==> src/rtl/measurement_sequencer_if.sv <==
// Bundle between the SPI command decoder / readout side and the acquisition sequencer.
// The master side issues commands and takes results; the slave side is the sequencer.
interface measurement_sequencer_if #(
    parameter int IDX_W = 16
);
    logic             cmd_valid;
    logic [7:0]       command;
    logic [IDX_W-1:0] num_patterns;
    logic             result_ready;

    logic             pattern_trig;
    logic             clear_count;
    logic             start_count;
    logic             latch_count;
    logic             result_valid;
    logic [IDX_W-1:0] pattern_idx;
    logic             busy;
    logic             done;

    modport master (
        output cmd_valid, command, num_patterns, result_ready,
        input  pattern_trig, clear_count, start_count, latch_count,
        input  result_valid, pattern_idx, busy, done
    );

    modport slave (
        input  cmd_valid, command, num_patterns, result_ready,
        output pattern_trig, clear_count, start_count, latch_count,
        output result_valid, pattern_idx, busy, done
    );
endinterface

==> src/rtl/measurement_sequencer.sv <==
// Single-pixel-imaging acquisition sequencer: per pattern trigger DMD, settle, clear the
// photon counter, gate counting, latch, then hold the result until the readout takes it.
module measurement_sequencer #(
    parameter int SETTLE_CYCLES = 100,
    parameter int GATE_CYCLES   = 1000,
    parameter int IDX_W         = 16
) (
    input  logic clk,
    input  logic rst,
    measurement_sequencer_if.slave bus
);
    localparam int MAX_CYCLES = (SETTLE_CYCLES > GATE_CYCLES) ? SETTLE_CYCLES : GATE_CYCLES;
    localparam int TIMER_W    = $clog2(MAX_CYCLES) + 1;
    localparam logic [TIMER_W-1:0] SETTLE_LOAD =
        TIMER_W'((SETTLE_CYCLES > 0) ? SETTLE_CYCLES - 1 : 0);
    localparam logic [TIMER_W-1:0] GATE_LOAD = TIMER_W'(GATE_CYCLES - 1);

    localparam logic [7:0] CMD_STOP  = 8'h00;
    localparam logic [7:0] CMD_START = 8'h01;

    typedef enum logic [2:0] {
        ST_IDLE,
        ST_TRIG,
        ST_SETTLE,
        ST_CLEAR,
        ST_GATE,
        ST_LATCH,
        ST_WAIT_RD
    } state_t;

    state_t             state_reg;
    logic [TIMER_W-1:0] timer_reg;
    logic [IDX_W-1:0]   num_reg;
    logic [IDX_W-1:0]   pattern_idx_reg;
    logic               pattern_trig_reg;
    logic               clear_count_reg;
    logic               start_count_reg;
    logic               latch_count_reg;
    logic               result_valid_reg;
    logic               busy_reg;
    logic               done_reg;

    logic abort_cmd;
    logic start_cmd;
    logic last_pattern;

    assign abort_cmd    = bus.cmd_valid && (bus.command == CMD_STOP);
    assign start_cmd    = bus.cmd_valid && (bus.command == CMD_START) && (bus.num_patterns != '0);
    assign last_pattern = (pattern_idx_reg == num_reg - IDX_W'(1));

    // Abort is handled exactly like reset so that no stray LATCH or DONE can follow it.
    always_ff @(posedge clk) begin
        if (rst || abort_cmd) begin
            state_reg        <= ST_IDLE;
            timer_reg        <= '0;
            num_reg          <= '0;
            pattern_idx_reg  <= '0;
            pattern_trig_reg <= 1'b0;
            clear_count_reg  <= 1'b0;
            start_count_reg  <= 1'b0;
            latch_count_reg  <= 1'b0;
            result_valid_reg <= 1'b0;
            busy_reg         <= 1'b0;
            done_reg         <= 1'b0;
        end else begin
            pattern_trig_reg <= 1'b0;
            clear_count_reg  <= 1'b0;
            latch_count_reg  <= 1'b0;
            done_reg         <= 1'b0;

            case (state_reg)
                ST_IDLE: begin
                    if (start_cmd) begin
                        state_reg        <= ST_TRIG;
                        num_reg          <= bus.num_patterns;
                        pattern_idx_reg  <= '0;
                        pattern_trig_reg <= 1'b1;
                        busy_reg         <= 1'b1;
                    end
                end

                ST_TRIG: begin
                    if (SETTLE_CYCLES == 0) begin
                        state_reg       <= ST_CLEAR;
                        clear_count_reg <= 1'b1;
                    end else begin
                        state_reg <= ST_SETTLE;
                        timer_reg <= SETTLE_LOAD;
                    end
                end

                ST_SETTLE: begin
                    if (timer_reg == '0) begin
                        state_reg       <= ST_CLEAR;
                        clear_count_reg <= 1'b1;
                    end else begin
                        timer_reg <= timer_reg - TIMER_W'(1);
                    end
                end

                ST_CLEAR: begin
                    state_reg       <= ST_GATE;
                    start_count_reg <= 1'b1;
                    timer_reg       <= GATE_LOAD;
                end

                // Timer counts down to zero so the gate spans exactly GATE_CYCLES cycles.
                ST_GATE: begin
                    if (timer_reg == '0) begin
                        state_reg       <= ST_LATCH;
                        start_count_reg <= 1'b0;
                        latch_count_reg <= 1'b1;
                    end else begin
                        timer_reg <= timer_reg - TIMER_W'(1);
                    end
                end

                ST_LATCH: begin
                    state_reg        <= ST_WAIT_RD;
                    result_valid_reg <= 1'b1;
                end

                ST_WAIT_RD: begin
                    if (result_valid_reg && bus.result_ready) begin
                        result_valid_reg <= 1'b0;
                        if (last_pattern) begin
                            state_reg       <= ST_IDLE;
                            pattern_idx_reg <= '0;
                            busy_reg        <= 1'b0;
                            done_reg        <= 1'b1;
                        end else begin
                            state_reg        <= ST_TRIG;
                            pattern_idx_reg  <= pattern_idx_reg + IDX_W'(1);
                            pattern_trig_reg <= 1'b1;
                        end
                    end
                end

                default: begin
                    state_reg        <= ST_IDLE;
                    start_count_reg  <= 1'b0;
                    result_valid_reg <= 1'b0;
                    busy_reg         <= 1'b0;
                end
            endcase
        end
    end

    assign bus.pattern_trig = pattern_trig_reg;
    assign bus.clear_count  = clear_count_reg;
    assign bus.start_count  = start_count_reg;
    assign bus.latch_count  = latch_count_reg;
    assign bus.result_valid = result_valid_reg;
    assign bus.pattern_idx  = pattern_idx_reg;
    assign bus.busy         = busy_reg;
    assign bus.done         = done_reg;
endmodule
==> src/flat_wrapper.sv <==
// flat-port wrapper written by rule: the top's interface ports become plain ports
module measurement_sequencer_flat 
#(
    parameter int SETTLE_CYCLES = 100,
    parameter int GATE_CYCLES   = 1000,
    parameter int IDX_W         = 16
)
  (clk, rst, bus_cmd_valid, bus_command, bus_num_patterns, bus_result_ready, bus_pattern_trig, bus_clear_count, bus_start_count, bus_latch_count, bus_result_valid, bus_pattern_idx, bus_busy, bus_done);
  measurement_sequencer_if #(.IDX_W(IDX_W)) bus_i ();
  input  logic clk;
  input  logic rst;
  input wire logic [$bits(bus_i.cmd_valid)-1:0] bus_cmd_valid;
  input wire logic [$bits(bus_i.command)-1:0] bus_command;
  input wire logic [$bits(bus_i.num_patterns)-1:0] bus_num_patterns;
  input wire logic [$bits(bus_i.result_ready)-1:0] bus_result_ready;
  output wire logic [$bits(bus_i.pattern_trig)-1:0] bus_pattern_trig;
  output wire logic [$bits(bus_i.clear_count)-1:0] bus_clear_count;
  output wire logic [$bits(bus_i.start_count)-1:0] bus_start_count;
  output wire logic [$bits(bus_i.latch_count)-1:0] bus_latch_count;
  output wire logic [$bits(bus_i.result_valid)-1:0] bus_result_valid;
  output wire logic [$bits(bus_i.pattern_idx)-1:0] bus_pattern_idx;
  output wire logic [$bits(bus_i.busy)-1:0] bus_busy;
  output wire logic [$bits(bus_i.done)-1:0] bus_done;
  assign bus_i.cmd_valid = bus_cmd_valid;
  assign bus_i.command = bus_command;
  assign bus_i.num_patterns = bus_num_patterns;
  assign bus_i.result_ready = bus_result_ready;
  assign bus_pattern_trig = bus_i.pattern_trig;
  assign bus_clear_count = bus_i.clear_count;
  assign bus_start_count = bus_i.start_count;
  assign bus_latch_count = bus_i.latch_count;
  assign bus_result_valid = bus_i.result_valid;
  assign bus_pattern_idx = bus_i.pattern_idx;
  assign bus_busy = bus_i.busy;
  assign bus_done = bus_i.done;
  measurement_sequencer #(.SETTLE_CYCLES(SETTLE_CYCLES), .GATE_CYCLES(GATE_CYCLES), .IDX_W(IDX_W)) u_core (.clk(clk), .rst(rst), .bus(bus_i));
endmodule
==> config.mk <==
export PLATFORM = asap7
export DESIGN_NAME = measurement_sequencer_flat
export DESIGN_NICKNAME = d
export VERILOG_FILES = /design/src/rtl/measurement_sequencer_if.sv /design/src/rtl/measurement_sequencer.sv /design/src/flat_wrapper.sv
export SDC_FILE = /design/constraint.sdc
export NUM_CORES = 1
export LEC_CHECK = 0
export BUFFER_PORTS_ARGS = -buffer_cell BUFx2_ASAP7_75t_R
export CAP_MARGIN = 20
export CELL_PAD_IN_SITES_DETAIL_PLACEMENT = 1
export CELL_PAD_IN_SITES_GLOBAL_PLACEMENT = 1
export CORE_ASPECT_RATIO = 1.25
export CORE_UTILIZATION = 49
export CORNER = WC
export DETAILED_ROUTE_END_ITERATION = 7
export GPL_TIMING_DRIVEN = 0
export PLACE_DENSITY_LB_ADDON = 0.1
export SKIP_CTS_REPAIR_TIMING = 1
export SYNTH_ARGS = -nofsm -noshare
export SYNTH_HDL_FRONTEND = slang
export SYNTH_SLANG_ARGS = --single-unit
==> constraint.sdc <==
# times in ps, capacitances in fF
create_clock -name clk -period 1040 [get_ports clk]
set_input_delay 156 -clock clk [delete_from_list [all_inputs] [get_ports clk]]
set_output_delay 156 -clock clk [all_outputs]
set_load 0.5 [all_outputs]
==> results.md, run 1 <==
* Result of the run: completed
* Final Slew Violations at 0
* Routed len/inst at approximately 1.9 µm
* CTS tree: built
* Antenna fix cells at 0
* Maximum number of pins on one net before global-route repair at 16
* Startpoint-to-endpoint class of the critical path: reg -> reg
* Area Growth Syn to Fin at 14.3%
* Area of the die at around 140 µm²
* Upper clock frequency limit at roughly 1600 MHz
* Total nets after synthesis at around 400
* Top flip-flop cell by instance count after synthesis: DFFHQNx1
* Max-capacitance violation count at 0
* Unrepaired setup endpoints after global routing: false
* Cells along the critical path: AND4x1 > AND3x1 > AND4x1 > XNOR2x2 > OR5x1 > AND2x2 > AO32x1 > BUFx3
* Synth async-reset ratio at 0%
* Mapped Avg Cell Area at 0.126 µm²
* Switching power share of the total at roughly a quarter
* Internal Dissipation at ~0.062 mW
* DR DRC count at 0
* Actual transition at the worst max-transition pin at about 100 ps
* Initial Utilization at approximately half
* CP dominant cell by count: AND4x1
* Ratio of cells with drive above 1 in the final layout at 46.2%
* Final-stage net count at 460
* Number of cell rows at 40
* Clock power share at 29.1%
* Crit path time final at 626 ps
* Setup Total Neg Slack at 0 ps
* Cell chosen for the clock root: BUFx4
* Total via count after detailed routing at roughly 3500
* Core region area at around 94 µm²
* Top-level port count at 51
* Clock slew at reported path FFs at about 44 ps
* Flip-flop and latch count after synthesis at between 50 and 60
* Total length of routed wires at approximately 980 µm
* Total track usage at around 9%
* Leakage at around 830 nW
* First-pass iteration count of the detailed router at 3
* Sequential area share after synthesis at between 30% and 40%
* Total of endpoints with negative setup slack in the final report at 0
* Number of standard cells in the layout, taps in and fillers out at just over 500
* Final critical-path share of the clock period at between 60% and 70%
* Yosys synthesis warning count at 1
* Largest clock skew in the final design at roughly 7.4 ps
* PnR Total Power at a little over 0.08 mW
* Share of the synthesized area in the top cell type at between 30% and 40%
* Distinct cells, synth at 31
* Setup ws final at 414 ps
* Number of placed cells counting well taps at approximately 510
* Total clock buffers created by CTS at 5
* Post-route design area at 54.0 µm²
* CP Data Arrival Time at around 710 ps
* 1st-iter DRT viols at 66
* Overflow left after global routing at 0
* Library cell contributing the largest single delay on the critical path: DFFHQNx1
* DR vias/cell at about 6.8
* Worst setup EP type: flop
* Cell with the most instances after synthesis: DFFHQNx1
* Clock Sink Count at 53
* Worst rel slew slack at between 60 and 70%
* Stage delay of the slowest cell on the critical path at between 100 and 150 ps
* Cell taking the most area after synthesis: DFFHQNx1
* Global-route wire length before repair at about 1.6 mm
* Post-Syn Area at 47.3 µm²
* Port buffer count at 50
* Kind of path behind the tightest hold check: reg -> reg
* Via count of the first global-routing pass at ~3500
* Die Y-Extent at 13.0 µm
* Power dissipated by switching net loads at approximately 0.02 mW
* Half-perimeter wire length after placement at roughly 800 µm
* Post-detailed-placement cell area at 53.3 µm²
* Critical path launch point type: flop
* Top cell types by occurrence after synthesis: 53 x DFFHQNx1, 41 x INVx1, 31 x BUFx2
* Number of nets with antenna violations after routing at 0
* Worst-case hold slack at ~88 ps
* Peak VDD IR at about 0.00062 V
* Portion of total power attributed to sequential cells at 58.6%
* Final cell utilization of the core at 57.2%
* Worst setup slack before clock tree synthesis at 375 ps
* Largest cells by area after synthesis: DFFHQNx1 33%, XNOR2x2 9.2%, OA211x2 5.9%
* Combinational fraction of design power at between 10% and 20%
* Maximum level of the CTS H-tree at 2
* Gpl congestion at about 0.57
* Insertion delay of the later-clocked pin in the worst-skew pair at between 80 and 90 ps
* Critical path required time at roughly 1100 ps
* Cell area power density at 1540 nW/µm²
* Endpoints failing hold at 0
* Number of instances in the synthesized netlist at approximately 380
* DIE WIDTH at 10.8 µm
* CTS max path bufs at 2
* Maximum fanout along the worst path at 8
## final cells by class
| class | count | area (µm²) |
|---|---|---|
| timing repair buffer | 50 | 3.65 |
| clock buffer | 7 | 0.700 |
| multi-input combinational | 241 | 26.8 |
| tap | 80 | 2.33 |
| sequential | 53 | 15.5 |
| inverter | 41 | 1.79 |
| clock inverter | 1 | 0.0729 |
| buffer | 40 | 3.22 |
| fill | 727 | 40.4 |
## power by group through the flow
stage                     Clock [mW]  Sequential, mW  Combinational (mW)
after floorplan                    0          0.0508             0.00744
after global placement             0          0.0508              0.0102
after CTS                     0.0247          0.0487              0.0104
after detailed placement           0          0.0508              0.0103
final                         0.0242          0.0487              0.0103
after global routing          0.0258          0.0487              0.0108
## cells in the final DEF (no fill, tap or decap), types with 12 or more instances in the layout
cell	Yosys	layout
AND2x2	20	20
AND3x1	21	21
AO21x1	13	13
BUFx2	31	82
DFFHQNx1	53	53
INVx1	41	41
NAND2x1	21	21
OA211x2	24	24
OR3x1	12	12
OR4x1	14	14
XNOR2x2	27	27
## logic make-up (layout without fill, tap and decap cells)
group                  Yosys count  after routing  synth area share, %
buffers and inverters           81            139                 10.6
flip-flops                      53             53                 32.7
AND/OR/NAND/NOR                136            136                 28.1
XOR/XNOR                        35             35                 11.9
AO/OA/AOI/OAI                   70             70                 16.7
## worst max-delay path, delay by kind of cell, from the launching register on
family          cells  cell delay (ps)
simple gates        5              370
xor+xnor            1               59
flops               1              124
compound gates      1               44
buf+inv             1               28
## metal layers
layer  routed length [µm]  global-route usage (%)  share of wire [%]  up-vias
M7                      0                       0                  0        -
M6                      0                       0                  0        0
M5                     32                    2.34                3.3        0
M4                     49                    2.28                5.0       35
M3                    554                    21.2                 56      121
M2                    347                    17.3                 35     1930
M1                      -                       -                  -     1400
## worst paths after layout
| check | cells after the start | slack, ps | endpoint | start |
|---|---|---|---|---|
| min | 2 | 88 | u_core.timer_reg[10] | u_core.timer_reg[10] |
| min reg2reg | 2 | 88 | u_core.timer_reg[10] | u_core.timer_reg[10] |
| max reg2reg | 8 | 414 | u_core.bus.pattern_idx[0] | u_core.num_reg[4] |
| max | 8 | 414 | u_core.bus.pattern_idx[0] | u_core.num_reg[4] |
Note: power is estimated with default switching activity, not from simulation.
==> run 2: changes to the inputs <==
- CORE_UTILIZATION: 49 -> 46
- clock period: 1040 -> 580 ps (I/O delays scaled with it)
==> results.md, run 2 (synthesis results as in run 1) <==
* DR DRC count at 0
* Endpoints failing hold at 0
* Initial Utilization at between 40% and 50%
* Max-capacitance violation count at 0
* Largest clock skew in the final design at 6.19 ps
* Antenna fix cells at 0
* Reg-to-reg setup timing slack at -18 ps
* Port buffer count at 50
* First-pass iteration count of the detailed router at 4
* Total track usage at 8.41%
* Kind of path behind the tightest hold check: in -> reg
* Maximum number of pins on one net before global-route repair at 16
* Number of cells traversed by the worst register-to-register path at 10
* Via count of the first global-routing pass at 3509
* Total clock buffers created by CTS at 5
* Peak VDD IR at between 0.001 and 0.0015 V
* Failing checks: negative setup slack
* Cell area power density at 2650 nW/µm²
* Worst setup slack before clock tree synthesis at -41.7 ps
* Final cell utilization of the core at 56.4%
* Worst setup path start: u_core.num_reg[2]
* Result of the run: finished, violations left
* Core region area at roughly 100 µm²
* Upper clock frequency limit at between 1500 and 2000 MHz
* Critical path required time at 645 ps
* Critical path launch point type: flop
* Die Y-Extent at 13.3 µm
* Maximum fanout along the worst path at 6
* Setup ws final at -17.8 ps
* Fill cell total of the finished layout at between 700 and 800
* Half-perimeter wire length after placement at 809 µm
* Global-route wire length before repair at 1.60 mm
* Reg-to-reg critical path startpoint: u_core.num_reg[2]
* Leakage at 875 nW
* Clock slew at reported path FFs at 46 ps
* Final-stage net count at about 480
* PnR Total Power at 0.149 mW
* Startpoint-to-endpoint class of the critical path: reg -> reg
* Area Growth Syn to Fin at 19.0%
* Insertion delay of the later-clocked pin in the worst-skew pair at between 80 and 90 ps
* Clock Sink Count at 53
* Start point of the worst min-delay path: bus_result_ready
* Overflow left after global routing at 0
* Total of endpoints with negative setup slack in the final report at 10
* Crit path time final at approximately 600 ps
* Unrepaired setup endpoints after global routing: true
* Area of the die at 148 µm²
* CP Data Arrival Time at 663 ps
* Post-detailed-placement cell area at 53.3 µm²
* Number of standard cells in the layout, taps in and fillers out at about 540
* Number of nets with antenna violations after routing at 0
* CTS max path bufs at 2
* Most frequent cells in the layout: 103 x BUFx2, 53 x DFFHQNx1, 41 x INVx1, 27 x XNOR2x2, 24 x OA211x2
* Ratio of cells with drive above 1 in the final layout at approximately 50%
* Worst rel slew slack at ~68%
* Terminus of the critical flop-to-flop path: u_core.bus.done
* 1st-iter DRT viols at 51
* Worst setup EP type: flop
* Post-route design area at approximately 56 µm²
* Actual transition at the worst max-transition pin at 104 ps
* Routed len/inst at approximately 1.9 µm
* Setup Total Neg Slack at -105 ps
* Number of placed cells counting well taps at 507
* Total via count after detailed routing at ~3500
* Worst setup path endpoint: u_core.bus.done
* Cell chosen for the clock root: BUFx4
* Total length of routed wires at 1.03 mm
* CTS tree: built
* Worst-case hold slack at around 26 ps
* Final Slew Violations at 0
* Maximum level of the CTS H-tree at 2
* Most common library cell in the layout ignoring fill and taps: BUFx2
* Gpl congestion at 0.558
* Final critical-path share of the clock period at 103%
* DIE WIDTH at between 10 and 15 µm
* Top-level port count at 51
* Number of cell rows at between 40 and 50
* DR vias/cell at between 6 and 7
run 2: cell count changes in the layout (fill, tap and decap cells not counted), sizes merged:
cell  change
BUF      +22
run 2: how the worst min path moves through the flow:
stage	end	slack, ps	depth (start not counted)
3_5_place_dp	u_core.timer_reg[10]	92	2
3_3_place_gp	u_core.timer_reg[10]	88	2
6_report	u_core.bus.done	26	2
4_1_cts	u_core.bus.done	23	2
5_1_grt	u_core.bus.done	21	2
2_1_floorplan	u_core.timer_reg[10]	86	2
run 2: layer usage:
layer / routed length [µm] / GRT usage (%)
M2: 360 / 15.7
M3: 578 / 19.9
M4: 59 / 2.40
M5: 31 / 2.35
M6: 0 / 0
M7: 0 / 0
run 2: layout make-up:
cell class	count	area, µm²	share of cell area [%]
flip-flops and latches	53	15.5	27.5
clock buffers	7	0.700	1.24
multi-input cells	241	27.3	48.5
plain buffers	39	3.22	5.72
inverters	41	1.79	3.19
repair buffers	73	5.35	9.51
clock inverters	1	0.0729	0.130
well taps	82	2.39	4.25
run 2: report_power, final:
part / leakage, nW / switching (mW) / internal, mW
logic: 730 / 0.00868 / 0.00863
clock network: 12.1 / 0.0272 / 0.0166
registers: 133 / 0.000662 / 0.0864
run 2: critical path, stage by stage (launching register included):
cell      delay (ps)
DFFHQNx1          89
BUFx6f            33
AND4x2            59
BUFx6f            35
AND5x2            61
XNOR2x2           57
OR3x1             43
OR5x1             98
BUFx3             42
NOR2x1            14
AND4x1            44
==> run 3: changes to the inputs <==
- PLACE_DENSITY: default -> 0.89
- PLACE_DENSITY_LB_ADDON: 0.1 -> default
==> results.md, run 3 (synthesis results as in run 1) <==
* 1st-iter DRT viols at a little over 70
* Crit path buf inv count at 2
* Crit path time final at 584 ps
* Global-route wire length before repair at around 1.6 mm
* Number of nets with antenna violations after routing at 0
* Final-stage net count at 482
* Endpoints failing hold at 0
* Area of the die at approximately 150 µm²
* Setup Total Neg Slack at -6.09 ps
* Clock slew at reported path FFs at 43 ps
* Insertion delay of the later-clocked pin in the worst-skew pair at between 80 and 90 ps
* Area of the multi-input gates at 27.2 µm²
* CP dominant cell by count: BUFx6f
* Total of endpoints with negative setup slack in the final report at 2
* Worst rel slew slack at 65.5%
* Area Growth Syn to Fin at 19.2%
* Startpoint-to-endpoint class of the critical path: reg -> reg
* Most common library cell in the layout ignoring fill and taps: BUFx2
* Maximum level of the CTS H-tree at 2
* Largest clock skew in the final design at a little under 6 ps
* Peak VDD IR at ~0.0013 V
* Antenna fix cells at 0
* M4 WL at roughly 55 µm
* Total track usage at approximately 8.4%
* Final Slew Violations at 0
* Upper clock frequency limit at roughly 1700 MHz
* Stage delay of the slowest cell on the critical path at 109 ps
* Routed len/inst at 2.04 µm
* Leakage at 880 nW
* Seq. cell area at about 15 µm²
* Total clock buffers created by CTS at 5
* Unrepaired setup endpoints after global routing: true
* Result of the run: finished, violations left
* CTS tree: built
* Maximum number of pins on one net before global-route repair at 16
* Via count of the first global-routing pass at 3524
* Core region area at 99.8 µm²
* Most frequent cells in the layout: 102 x BUFx2, 53 x DFFHQNx1, 41 x INVx1, 27 x XNOR2x2, 24 x OA211x2
* DR vias/cell at between 6 and 7
* Number of cell rows at 41
* Cells along the critical path: AND4x2 > BUFx6f > AND5x2 > XNOR2x2 > OR3x1 > OR5x1 > BUFx6f > NOR2x2 > AND4x1
* Critical path launch point type: flop
* Actual transition at the worst max-transition pin at 110 ps
* Half-perimeter wire length after placement at a little over 800 µm
* First-pass iteration count of the detailed router at 4
* Fill cell total of the finished layout at about 740
* Die Y-Extent at 13.3 µm
* CTS max path bufs at 2
* Port buffer count at 50
* Category of cells accounting for the largest share of critical-path delay: simple AND/OR/NAND/NOR gates
* CP Data Arrival Time at around 650 ps
* Gpl congestion at between 0.5 and 0.6
* Overflow left after global routing at 0
* Cell chosen for the clock root: BUFx4
* Library cell contributing the largest single delay on the critical path: DFFHQNx1
* DR DRC count at 0
* DRT M2 WL at about 370 µm
* Maximum fanout along the worst path at 5
* Clock Sink Count at 53
* Max-capacitance violation count at 0
* Worst setup EP type: flop
* Kind of path behind the tightest hold check: in -> reg
* Cell area power density at about 2700 nW/µm²
* Total via count after detailed routing at 3613
* Total length of routed M3 wires at roughly 630 µm
* Critical path required time at 645 ps
* DIE WIDTH at approximately 11 µm
* Final cell utilization of the core at a little under three fifths
* Final critical-path share of the clock period at 101%
* Initial Utilization at about 47%
* Top-level port count at a little over 50
* Failing checks: negative setup slack
* Setup ws final at -4.13 ps
* Ratio of cells with drive above 1 in the final layout at around half
* Total length of routed wires at 1.09 mm
## run 3: metrics by stage
step                      power (mW)  setup WS (ps)  instance area (µm²)  std cells  hold WS (ps)
after global placement         0.108          -27.3                 53.3        507          87.6
after detailed placement       0.109          -35.4                 53.3        507          92.2
final                          0.151          -4.13                 56.4        536          28.2
after floorplan                0.104           7.48                 47.3        375          86.1
after global routing           0.154          -13.4                 56.4        536          25.2
after CTS                      0.150          -39.8                 54.1        514          26.4
## run 3: worst register-to-register path, delay by kind of cell, from the launching register on
family	cells	stage delay, ps
buffers and inverters	2	75
flip-flops	1	109
XOR/XNOR	1	57
AND/OR/NAND/NOR	6	324
## run 3: report_power, final
| group | internal, mW | leakage (nW) | switching (mW) |
|---|---|---|---|
| sequential | 0.0865 | 133 | 0.000645 |
| combinational | 0.00900 | 734 | 0.00861 |
| clock | 0.0185 | 13.6 | 0.0265 |
| total | 0.114 | 880 | 0.0358 |
## run 3: path summary, 6_finish.rpt
check	depth (start not counted)	end	startpoint	slack [ps]
min	2	u_core.bus.done	bus_result_ready	28
max	9	u_core.bus.done	u_core.num_reg[1]	-4
min reg2reg	2	u_core.timer_reg[10]	u_core.timer_reg[10]	93
max reg2reg	9	u_core.bus.done	u_core.num_reg[1]	-4
## run 3: routing by layer
| layer | global-route usage (%) | vias up | share of wire [%] |
|---|---|---|---|
| M7 | 0 | - | 0 |
| M6 | 0 | 0 | 0 |
| M5 | 2.32 | 0 | 3.4 |
| M4 | 1.69 | 36 | 5.0 |
| M3 | 20.4 | 159 | 58 |
| M2 | 15.9 | 1975 | 34 |
| M1 | - | 1443 | - |
## run 3: cell type report
class                           count  area share, %
Sequential cell                    53           27.4
Multi-Input combinational cell    241           48.2
Clock buffer                        6           1.27
Tap cell                           82           4.24
Timing Repair Buffer               75           10.1
Clock inverter                      1          0.129
Inverter                           41           3.18
Buffer                             37           5.48
